### src/rtl/stim_pkg.sv
// Shared encodings, FSM state type, MISR polynomial and the pattern function
// for the stimulus pattern generator.
package stim_pkg;

  typedef logic [1:0] mode_t;
  localparam mode_t MODE_BIN  = 2'b00;
  localparam mode_t MODE_GRAY = 2'b01;
  localparam mode_t MODE_WALK = 2'b10;

  typedef logic [1:0] state_t;
  localparam state_t ST_IDLE = 2'd0;
  localparam state_t ST_RUN  = 2'd1;
  localparam state_t ST_DONE = 2'd2;

  // x^16 + x^14 + x^13 + x^11 + 1, right-shifting form
  localparam logic [15:0] MISR_POLY = 16'hB400;

  // Computed at full 17-bit width; callers truncate to their vector width.
  function automatic logic [16:0] pattern(input logic [16:0] idx, input mode_t m);
    case (m)
      MODE_GRAY: return idx ^ (idx >> 1);
      MODE_WALK: return 17'd1 << idx;
      default:   return idx;
    endcase
  endfunction

endpackage

### src/rtl/stim_misr.sv
// 16-bit multiple-input signature register compacting device responses.
module stim_misr
  import stim_pkg::*;
(
  input  logic        clk,
  input  logic        rst_n,
  input  logic        clr_i,
  input  logic        en_i,
  input  logic [15:0] data_i,
  output logic [15:0] sig_o
);

  logic [15:0] sig_q, sig_d;

  always_comb begin
    sig_d = sig_q;
    if (clr_i) begin
      sig_d = '0;
    end else if (en_i) begin
      sig_d = (sig_q >> 1) ^ (sig_q[0] ? MISR_POLY : 16'h0000) ^ data_i;
    end
  end

  always_ff @(posedge clk or negedge rst_n) begin
    if (!rst_n) sig_q <= '0;
    else        sig_q <= sig_d;
  end

  assign sig_o = sig_q;

endmodule

### src/rtl/stim_pattern_gen.sv
// Stimulus pattern generator: binary / Gray / walking-one sequences, each vector
// held HOLD_CYC cycles. Define STIM_PATTERN_MISR_EN to compact resp into signature.
module stim_pattern_gen
  import stim_pkg::*;
#(
  parameter int WIDTH    = 3,
  parameter int HOLD_CYC = 100,
  parameter int RESP_W   = 2
) (
  input  logic              clk,
  input  logic              rst_n,
  input  logic              start,
  input  logic              abort,
  input  logic [1:0]        mode,
  output logic [WIDTH-1:0]  vec,
  output logic              vec_strobe,
  output logic              busy,
  output logic              done,
  input  logic [RESP_W-1:0] resp,
  output logic [15:0]       signature
);

  localparam logic [15:0]    HOLD_LAST = 16'(HOLD_CYC - 1);
  localparam logic [WIDTH:0] LAST_SEQ  = {1'b0, {WIDTH{1'b1}}};
  localparam logic [WIDTH:0] LAST_WALK = (WIDTH + 1)'(WIDTH - 1);

  state_t         state_q, state_d;
  mode_t          mode_q, mode_d;
  logic [WIDTH:0] idx_q, idx_d;
  logic [15:0]    hold_q, hold_d;
  logic           accept, hold_end, last_vec;

  assign accept   = (state_q == ST_IDLE) && start && !abort;
  assign hold_end = (hold_q == HOLD_LAST);
  assign last_vec = (idx_q == ((mode_q == MODE_WALK) ? LAST_WALK : LAST_SEQ));

  always_comb begin
    state_d = state_q;
    mode_d  = mode_q;
    idx_d   = idx_q;
    hold_d  = hold_q;
    case (state_q)
      ST_IDLE: begin
        if (accept) begin
          state_d = ST_RUN;
          // 11 is folded onto binary at latch time
          mode_d  = (mode == MODE_GRAY || mode == MODE_WALK) ? mode : MODE_BIN;
          idx_d   = '0;
          hold_d  = '0;
        end
      end
      ST_RUN: begin
        if (abort) begin
          state_d = ST_IDLE;
          idx_d   = '0;
          hold_d  = '0;
        end else if (hold_end) begin
          hold_d = '0;
          if (last_vec) begin
            state_d = ST_DONE;
            idx_d   = '0;
          end else begin
            idx_d = idx_q + 1'b1;
          end
        end else begin
          hold_d = hold_q + 1'b1;
        end
      end
      default: begin
        state_d = ST_IDLE;
        idx_d   = '0;
        hold_d  = '0;
      end
    endcase
  end

  always_ff @(posedge clk or negedge rst_n) begin
    if (!rst_n) begin
      state_q <= ST_IDLE;
      mode_q  <= MODE_BIN;
      idx_q   <= '0;
      hold_q  <= '0;
    end else begin
      state_q <= state_d;
      mode_q  <= mode_d;
      idx_q   <= idx_d;
      hold_q  <= hold_d;
    end
  end

  assign busy       = (state_q == ST_RUN);
  assign done       = (state_q == ST_DONE);
  assign vec_strobe = busy && hold_end;
  assign vec        = busy ? WIDTH'(pattern(17'(idx_q), mode_q)) : '0;

`ifdef STIM_PATTERN_MISR_EN
  stim_misr u_misr (
    .clk    (clk),
    .rst_n  (rst_n),
    .clr_i  (accept),
    .en_i   (vec_strobe),
    .data_i (16'(resp)),
    .sig_o  (signature)
  );
`else
  logic unused_resp;
  assign unused_resp = ^resp;
  assign signature   = '0;
`endif

endmodule

### config.mk
export PLATFORM = ihp-sg13g2
export DESIGN_NAME = stim_pattern_gen
export DESIGN_NICKNAME = d
export VERILOG_FILES = /design/src/rtl/stim_pkg.sv /design/src/rtl/stim_misr.sv /design/src/rtl/stim_pattern_gen.sv
export SDC_FILE = /design/constraint.sdc
export NUM_CORES = 1
export LEC_CHECK = 0
export BUFFER_PORTS_ARGS = -buffer_cell sg13g2_buf_2
export CORE_MARGIN = 35
export CORE_UTILIZATION = 30
export DETAILED_ROUTE_END_ITERATION = 6
export PLACE_DENSITY = 0.47
export SYNTH_ARGS = -nofsm -noshare
export SYNTH_HDL_FRONTEND = slang
export SYNTH_SLANG_ARGS = --single-unit
### constraint.sdc
create_clock -name clk -period 1.5 [get_ports clk]
set_input_delay 0.3 -clock clk [delete_from_list [all_inputs] [get_ports clk]]
set_output_delay 0.3 -clock clk [all_outputs]
set_load 0.005 [all_outputs]
==> results.ini, run 1 <==
[status]
run_status=completed

[sta]
worst_clock_skew_ns=0.00395
maxSlewViolCount=0
final_min_period_over_clock_period_pct=92.7
finalSetupViolCount=0
hold_violations=0
slew_headroom_pct=84.6
worst_pin_slew_ns=0.385
rsz0062_at_grt=false
timing.setup.tns_ns=0
clock.fmax_mhz=719
min_period_ns=1.39
drv_fanout=0

[worst_setup_path]
cell_with_the_biggest_individual_delay_on_the_critical_path=sg13g2_dfrbpq_1
timing.critical_path.fanout_max=6
critical_path_required_ns=1.20
setup.worst_path.class=flop to output port
end_kind=output port
critPathMaxStageDelay_ns=0.23
timing.critical_path.from=mode_q[0]
worstPathCellList=nand2b_2 > nor3_1 > nor2b_1 > o21ai_1 > a21oi_1 > buf_2
cp_launch_type=flop
r2r-start=hold_q[7]
worst-endpoint-arrival_ns=1.09

[routing]
firstDrtPassIters=4
viasPerCell=6.20
avgRoutedWirePerCell_um=25.0
route.detailed.drc=0
detail_route.iter0.violations=67
drt-total-wl_um=5450
routed-via-count=1351
postRouteAntennaNets=0

[global_route]
grt_pass1_wl_um=8500
grt_start_max_net_pins=9
grt.total_usage_pct=2.82
number_of_antenna_violations_at_the_first_check_in_global_routing=0
grt_residual_overflow=0
first_global_vias=1356

[synth]
synth_top_flop_cell=sg13g2_dfrbpq_1
synthesis.instances=194
synth.most_common_cell=sg13g2_o21ai_1
synth.yosys.warnings=1
post-synth-top-area-cell=sg13g2_dfrbpq_1
synth_area_per_cell_um2=14.0
synth.cell_area_um2=2710
synth_top_cell_area_share_pct=43.4
synth.lib_cells_used.distinct=27
synth.area.top_cells=sg13g2_dfrbpq_1, sg13g2_o21ai_1, sg13g2_buf_1
seq_area_frac_synth_pct=43.4
synth_seq_cells=24
synth.top_cells.by_count=sg13g2_o21ai_1, sg13g2_dfrbpq_1, sg13g2_buf_1, sg13g2_nor2_1, sg13g2_nand2_1

[floorplan]
area_of_the_core_um2=8580
initial_util_pct=31.6
design.portCount=30
die_y_um=165
design.die.area_um2=27200
die_x_um=165
n_tap_cell=0
std_cell_rows=24

[clocking]
worst_setup_hold_path_clk_slew_ns=0.04
cts.root.buffer_cell=sg13g2_buf_4
cts.path.max_buffers=2
cts_inserted_buffers=5
tritoncts_num_sinks=24
cts-htree-levels=2
hold_buffers=0
cts_tree=done
clk_latency_ns=0.19

[cells_and_area]
post_layout_nonfiller_instances=218
antenna_cells=0
area_growth_pct=8.65
drive_above_1_share_pct=8.72
final_net_count=228

[hold_path]
hold_class=primary input to flop
launch_point_of_the_worst_hold_path=mode[1]

[power]
power_density_nw_per_um2=421
p_leak_nw=358
irDropWorstVdd_uv=2250

[flow_run]
max-cap-violations=0

[placed_design]
place_inst=210
buffer_ports.inserted=11
detailedPlacementHpwl_um=4370
gp_congestion=0.495

[metal layers]
metal | GRT usage (%) | wire length [µm] | up-vias
Metal5 | 0 | 0 | -
Metal4 | 0 | 67 | 0
Metal1 | - | - | 713
Metal2 | 6.88 | 2900 | 618
Metal3 | 4.63 | 2480 | 20
[path summary, 6_finish.rpt]
path	endpoint	slack, ns	cells past startpoint
setup reg to reg	idx_q[3]	0.18	6
min in group asynchronous	hold_q[5]	0.35	1
setup / recovery	vec[0]	0.11	6
max in group asynchronous	mode_q[1]	0.86	2
hold reg to reg	hold_q[4]	0.32	1
hold / removal	mode_q[1]	0.30	3
[per-stage QoR]
stage	hold slack [ns]	cell area, µm²	setup WS [ns]	util, %	total power [mW]
2_1_floorplan	0.275	2820	0.323	-	0.963
3_3_place_gp	0.296	2840	0.207	33.1	0.987
3_5_place_dp	0.306	2840	0.194	33.1	0.990
4_1_cts	0.287	2920	0.0556	34.1	1.25
5_1_grt	0.296	2940	0.00193	34.3	1.29
6_report	0.296	2940	0.109	34.3	1.24
[state kept, by name (all words and copies together) (netlist names)]
| register | count |
|---|---|
| hold_q | 16 |
| idx_q | 4 |
| mode_q | 2 |
| state_q | 2 |
[critical path: cells and delay by family (launching register included)]
kind	cells	cell delay, ns
AOI/OAI and AO/OA	2	0.17
buffers and inverters	1	0.10
DFF	1	0.23
and+or+nand+nor	3	0.40
[repair_timing]
item,in CTS,in global routing
pin swaps,1,0
gates resized for setup,0,1
setup endpoints to repair,1,1
endpoints found under the hold margin,0,0
setup buffers,1,2
[logic make-up (layout without fill, tap and decap cells)]
logic type,Yosys count,in the layout,share of synthesized area [%]
xor gates and xnor gates,3,3,1.61
DFF,24,24,43.4
AOI/OAI and AO/OA,52,52,18.4
other,1,16,0.268
buffers and inverters,30,39,7.64
muxes,1,1,0.670
and+or+nand+nor,83,83,28.0
[area by class of cell]
class / instances / area, µm²
inverter: 7 / 38.1
timing repair buffer: 27 / 216
multi-input combinational: 139 / 1320
tie: 16 / 116
fill: 572 / 5640
sequential: 24 / 1180
clock buffer: 5 / 72.6
[power by group]
part | total, mW | switching [mW] | internal, mW
Clock | 0.254 | 0.131 | 0.123
Combinational | 0.0935 | 0.0592 | 0.0343
Sequential | 0.892 | 0.0115 | 0.880
[cell usage in the layout, fill, tap and decap left out, drive strengths merged, types with 2 or more instances in the layout]
cell type  synthesis  routed
nand2             15      15
a21oi             14      14
buf               23      32
nor3               8       8
xnor2              3       3
nand3              4       4
nand4              4       4
or4                3       3
or2                2       2
nor4               5       5
and2               7       7
a21o               4       4
o21ai             30      30
dfrbpq            24      24
a22oi              3       3
nor2b              5       5
nand2b             8       8
nor2              19      19
tielo              1      16
inv                7       7
Note: power is estimated with default switching activity, not from simulation.
==> inputs of run 2 (changes only) <==
BUFFER_PORTS_ARGS = default   (was -buffer_cell sg13g2_buf_2)
DONT_BUFFER_PORTS = 1   (was default)
PLACE_DENSITY = 0.45   (was 0.47)
clock period = 1.25 ns   (was 1.5 ns; I/O delays follow)
==> results.ini, run 2 (synthesis results as in run 1) <==
[status]
run_status=complete, but fails checks  ; was completed
failed_checks=setup timing

[placed_design]
place_area_um2=2890  ; was 2840 µm²
detailedPlacementHpwl_um=4350  ; was 4370 µm
buffer_ports.inserted=0  ; was 11
gp_congestion=0.509  ; was 0.495
post-place-ws_ns=0.0126  ; was 0.194 ns

[sta]
worst_clock_skew_ns=0.00367  ; was 0.00395 ns
worst_pin_slew_ns=0.202  ; was 0.385 ns
min_period_ns=1.27
clock.fmax_mhz=790
maxSlewViolCount=0  ; unchanged
drv_fanout=0  ; unchanged
setup_ws_ns=-0.0162  ; was 0.109 ns
rsz0062_at_grt=true  ; was false
slew_headroom_pct=92.0  ; was 84.6%
finalSetupViolCount=1  ; was 0
final_min_period_over_clock_period_pct=101
hold_violations=0  ; unchanged
timing.setup.tns_ns=-0.0162  ; was 0 ns

[floorplan]
design.portCount=30  ; unchanged
die_y_um=165  ; unchanged
initial_util_pct=31.6  ; unchanged
die_x_um=165  ; unchanged
area_of_the_core_um2=8580  ; unchanged
design.die.area_um2=27200  ; unchanged
std_cell_rows=24  ; unchanged
n_tap_cell=0  ; unchanged

[global_route]
grt.total_usage_pct=2.81  ; was 2.82%
grt_pass1_wl_um=8550  ; was 8500 µm
grt_start_max_net_pins=25  ; was 9
number_of_antenna_violations_at_the_first_check_in_global_routing=0  ; unchanged
first_global_vias=1350  ; was 1356
grt_residual_overflow=0  ; unchanged

[routing]
dr_wl_metal3_um=2380  ; was 2480 µm
firstDrtPassIters=4  ; unchanged
metal4_length_um=122  ; was 67 µm
avgRoutedWirePerCell_um=24.3  ; was 25.0 µm
route.layer.metal2.wl_um=3150  ; was 2900 µm
route.detailed.drc=0  ; unchanged
routed-via-count=1378  ; was 1351
drt-total-wl_um=5650  ; was 5450 µm
detail_route.iter0.violations=73  ; was 67
postRouteAntennaNets=0  ; unchanged
viasPerCell=5.91  ; was 6.20

[worst_setup_path]
cell_with_the_biggest_individual_delay_on_the_critical_path=sg13g2_or4_1  ; was sg13g2_dfrbpq_1
cp_launch_type=flop  ; unchanged
critical_path_required_ns=1.00  ; was 1.20 ns
worst_path_bufs_invs=1  ; unchanged
worst-endpoint-arrival_ns=1.02  ; was 1.09 ns
critPathMaxStageDelay_ns=0.23  ; about the same
cpLargestDelayFamily=simple AND/OR/NAND/NOR gates  ; unchanged
timing.critical_path.fanout_max=2  ; was 6
worstPathCellList=or4_1 > nor4_2 > buf_2 > and2_2  ; was nand2b_2 > nor3_1 > nor2b_1 > o21ai_1 > a21oi_1 > buf_2
end_kind=output port  ; unchanged
setup.worst_path.class=flop to output port  ; unchanged

[cells_and_area]
postLayoutCellArea_um2=3130  ; was 2940 µm²
final_common_cell=sg13g2_buf_1  ; was sg13g2_o21ai_1
mostFrequentLayoutCells=sg13g2_buf_1, sg13g2_o21ai_1, sg13g2_dfrbpq_1, sg13g2_nor2_1, sg13g2_tielo  ; was sg13g2_o21ai_1, sg13g2_dfrbpq_1, sg13g2_nor2_1, sg13g2_tielo, sg13g2_buf_1
drive_above_1_share_pct=15.0  ; was 8.72%
antenna_cells=0  ; unchanged
largest_register_ffs=16  ; unchanged
multiInputGateArea_um2=1370  ; was 1320 µm²
reg.largest.list=hold_q (16), idx_q (4)  ; unchanged
ff_latch_area_um2=1180  ; about the same
final_net_count=243  ; was 228
nFillCells=558  ; was 572
regMostFlops=hold_q  ; unchanged
layout.core_utilization_pct=36.5  ; was 34.3%
area_growth_pct=15.5  ; was 8.65%

[clocking]
tritoncts_num_sinks=24  ; unchanged
hold_buffers=0  ; unchanged
cts_inserted_buffers=5  ; unchanged
clk_latency_ns=0.19  ; about the same
cts-htree-levels=2  ; unchanged
cts.path.max_buffers=2  ; unchanged
cts.root.buffer_cell=sg13g2_buf_4  ; unchanged
cts_tree=done  ; unchanged
worst_setup_hold_path_clk_slew_ns=0.05  ; was 0.04 ns

[power]
power_switching_mw=0.247  ; was 0.202 mW
irDropWorstVdd_uv=2880  ; was 2250 µV
p_leak_nw=350  ; was 358 nW
p_clk_share_pct=21.1  ; was 20.5%
relative_contribution_of_sequential_cells_to_total_power_pct=71.0  ; was 71.9%
p_int_mw=1.25  ; was 1.04 mW
power_density_nw_per_um2=479  ; was 421 nW/µm²
combinationalPowerShare_pct=7.8  ; was 7.5%
sw_frac_of_total_pct=16.5  ; was 16.3%

[hold_path]
hold_class=primary input to async pin  ; was primary input to flop

[flow_run]
max-cap-violations=0  ; unchanged

run 2: cell types whose count changed in the layout (fill, tap and decap cells not counted), sizes merged:
cell,before,now
buf,32,47
run 2: cell type report:
class	count	area share (%)
Clock buffer	5	2.32
Inverter	7	1.28
Multi-Input combinational cell	139	43.9
Sequential cell	24	37.8
Tie cell	16	3.71
Timing Repair Buffer	42	11.0
run 2: per-layer routing:
layer / part of all wire [%] / GRT usage, % / vias to the layer above
Metal5: 0 / 0 / -
Metal4: 2.2 / 0 / 0
Metal3: 42 / 4.39 / 30
Metal2: 56 / 7.13 / 606
Metal1: - / - / 742
run 2: metrics by stage:
stage,hold slack [ns],total power [mW],instances
floorplan,0.275,1.16,209
global placement,0.296,1.17,218
detailed placement,0.296,1.17,218
CTS,0.162,1.49,227
global route,0.146,1.55,233
finish,0.155,1.50,233
run 2: worst paths after layout:
kind,start,to,slack [ns],depth (start not counted)
setup / recovery,hold_q[12],vec_strobe,-0.02,4
hold / removal,rst_n,mode_q[0],0.16,0
setup reg to reg,hold_q[12],idx_q[3],0.05,6
hold reg to reg,hold_q[11],hold_q[11],0.31,2
max in group asynchronous,rst_n,hold_q[15],1.06,0
min in group clk,mode[0],mode_q[0],0.17,2
run 2: power groups by stage:
stage          combinational, mW  sequential, mW  clock [mW]
6_report                   0.117            1.06       0.316
5_1_grt                    0.134            1.06       0.353
4_1_cts                    0.101            1.06       0.330
3_5_place_dp              0.0995            1.08           0
3_3_place_gp              0.0958            1.08           0
2_1_floorplan             0.0762            1.08           0
run 2: what timing repair did:
| item | CTS | global route |
|---|---|---|
| gates resized for setup | 2 | 25 |
| endpoints found under the setup margin | 4 | 13 |
| pin swaps | 2 | 12 |
| setup buffers | 4 | 6 |
==> inputs of run 3 (changes only) <==
PLACE_DENSITY = 0.43   (was 0.45)
clock period = 1.2 ns   (was 1.25 ns; I/O delays follow)
==> results.ini, run 3 (synthesis results as in run 1) <==
[sta]
setup_ws_ns=-0.0872  ; was -0.0162 ns
hold_violations=0  ; unchanged
clock.fmax_mhz=777
maxSlewViolCount=0  ; unchanged
min_period_ns=1.29
final_min_period_over_clock_period_pct=107
worst_clock_skew_ns=0.00372  ; was 0.00367 ns
worst_pin_slew_ns=0.191  ; was 0.202 ns
timing.setup.tns_ns=-0.114  ; was -0.0162 ns
finalSetupViolCount=4  ; was 1
rsz0062_at_grt=true  ; unchanged
drv_fanout=0  ; unchanged
slew_headroom_pct=92.4  ; was 92.0%

[routing]
detail_route.iter0.violations=52  ; was 73
avgRoutedWirePerCell_um=25.2  ; was 24.3 µm
firstDrtPassIters=4  ; unchanged
postRouteAntennaNets=0  ; unchanged
drt-total-wl_um=5840  ; was 5650 µm
routed-via-count=1380  ; was 1378
viasPerCell=5.95  ; was 5.91
route.detailed.drc=0  ; unchanged

[worst_setup_path]
worst_path_bufs_invs=2  ; was 1
reg2reg_setup_slack_ns=-0.02  ; was 0.05 ns
timing.critical_path.fanout_max=2  ; unchanged
cpLargestDelayFamily=simple AND/OR/NAND/NOR gates  ; unchanged
critical_path_depth=5  ; was 4
end_kind=output port  ; unchanged
cell_with_the_biggest_individual_delay_on_the_critical_path=sg13g2_dfrbpq_1  ; was sg13g2_or4_1
cp_launch_type=flop  ; unchanged
worstPathCellList=nand4_1 > buf_4 > nor4_2 > buf_2 > and2_2  ; was or4_1 > nor4_2 > buf_2 > and2_2
reg2reg_to=idx_q[3]  ; unchanged
timing.reg2reg.worst_path_depth=7  ; was 6
setup.worst_path.class=flop to output port  ; unchanged
r2r-start=hold_q[1]  ; was hold_q[12]
critical_path_required_ns=0.96  ; was 1.00 ns
worst-endpoint-arrival_ns=1.05  ; was 1.02 ns
critPathMaxStageDelay_ns=0.19  ; was 0.23 ns

[clocking]
tritoncts_num_sinks=24  ; unchanged
clk_latency_ns=0.19  ; about the same
cts-htree-levels=2  ; unchanged
cts.path.max_buffers=2  ; unchanged
cts_inserted_buffers=5  ; unchanged
hold_buffers=0  ; unchanged
cts_tree=done  ; unchanged
worst_setup_hold_path_clk_slew_ns=0.05  ; about the same
cts.root.buffer_cell=sg13g2_buf_4  ; unchanged

[cells_and_area]
area_growth_pct=16.4  ; was 15.5%
largest_register_ffs=16  ; unchanged
reg.largest.list=hold_q (16), idx_q (4)  ; unchanged
regMostFlops=hold_q  ; unchanged
final_common_cell=sg13g2_buf_1  ; unchanged
mostFrequentLayoutCells=sg13g2_buf_1, sg13g2_o21ai_1, sg13g2_dfrbpq_1, sg13g2_tielo, sg13g2_nand2_1  ; was sg13g2_buf_1, sg13g2_o21ai_1, sg13g2_dfrbpq_1, sg13g2_nor2_1, sg13g2_tielo
layout.core_utilization_pct=36.7  ; was 36.5%
ff_latch_area_um2=1180  ; unchanged
antenna_cells=0  ; unchanged
postLayoutCellArea_um2=3150  ; was 3130 µm²
drive_above_1_share_pct=16.8  ; was 15.0%
nFillCells=576  ; was 558
multiInputGateArea_um2=1400  ; was 1370 µm²
final_net_count=242  ; was 243

[status]
run_status=complete, but fails checks  ; unchanged
failed_checks=setup timing  ; unchanged

[floorplan]
die_x_um=165  ; unchanged
design.die.area_um2=27200  ; unchanged
n_tap_cell=0  ; unchanged
initial_util_pct=31.6  ; unchanged
std_cell_rows=24  ; unchanged
die_y_um=165  ; unchanged
design.portCount=30  ; unchanged
area_of_the_core_um2=8580  ; unchanged

[hold_path]
hold_class=primary input to async pin  ; unchanged

[global_route]
grt_start_max_net_pins=25  ; unchanged
grt.total_usage_pct=2.94  ; was 2.81%
grt_residual_overflow=0  ; unchanged
first_global_vias=1364  ; was 1350
grt_pass1_wl_um=8830  ; was 8550 µm
number_of_antenna_violations_at_the_first_check_in_global_routing=0  ; unchanged

[power]
power.total_mw=1.56  ; was 1.50 mW
power_density_nw_per_um2=495  ; was 479 nW/µm²
irDropWorstVdd_uv=3780  ; was 2880 µV
p_leak_nw=346  ; was 350 nW

[placed_design]
place_area_um2=2880  ; was 2890 µm²
buffer_ports.inserted=0  ; unchanged
gp_congestion=0.516  ; was 0.509
post-place-ws_ns=-0.0210  ; was 0.0126 ns
detailedPlacementHpwl_um=4450  ; was 4350 µm

[flow_run]
max-cap-violations=0  ; unchanged

## run 3: cell types whose count changed in the layout (fill, tap and decap cells not counted), sizes merged
cell and delta:
buf -1
## run 3: stage by stage
stage	std cells	hold WS (ns)
2_1_floorplan	209	0.275
3_3_place_gp	218	0.303
3_5_place_dp	218	0.299
4_1_cts	227	0.140
5_1_grt	232	0.142
6_report	232	0.145
## run 3: repair_timing
action | in CTS | in global routing
setup buffers | 4 | 5
resized for setup | 7 | 23
pin swaps | 3 | 15
endpoints found under the setup margin | 8 | 19
## run 3: metal layers
layer   vias to the layer above  routed length [µm]  track usage (%)
Metal4                        0                  97                0
Metal3                       24                2520             4.84
Metal5                        -                   0                0
Metal1                      736                   -                -
Metal2                      620                3220             7.16
## run 3: report_power, final
part	switching, mW	internal (mW)
clock network	0.167	0.154
registers	0.00720	1.10
logic	0.0751	0.0542
## run 3: worst max path at each step
stage                      end  startpoint
floorplan             idx_q[3]   hold_q[0]
global placement    hold_q[15]   hold_q[6]
detailed placement  hold_q[15]   hold_q[6]
CTS                 vec_strobe  hold_q[10]
global route        vec_strobe   hold_q[1]
finish              vec_strobe   hold_q[1]
## run 3: final cells by class
class                   count  share of cell area [%]
multi-input cells         139                    44.5
flip-flops and latches     24                    37.5
repair buffers             41                    10.6
tie cells                  16                    3.68
clock buffers               5                    2.30
inverters                   7                    1.38
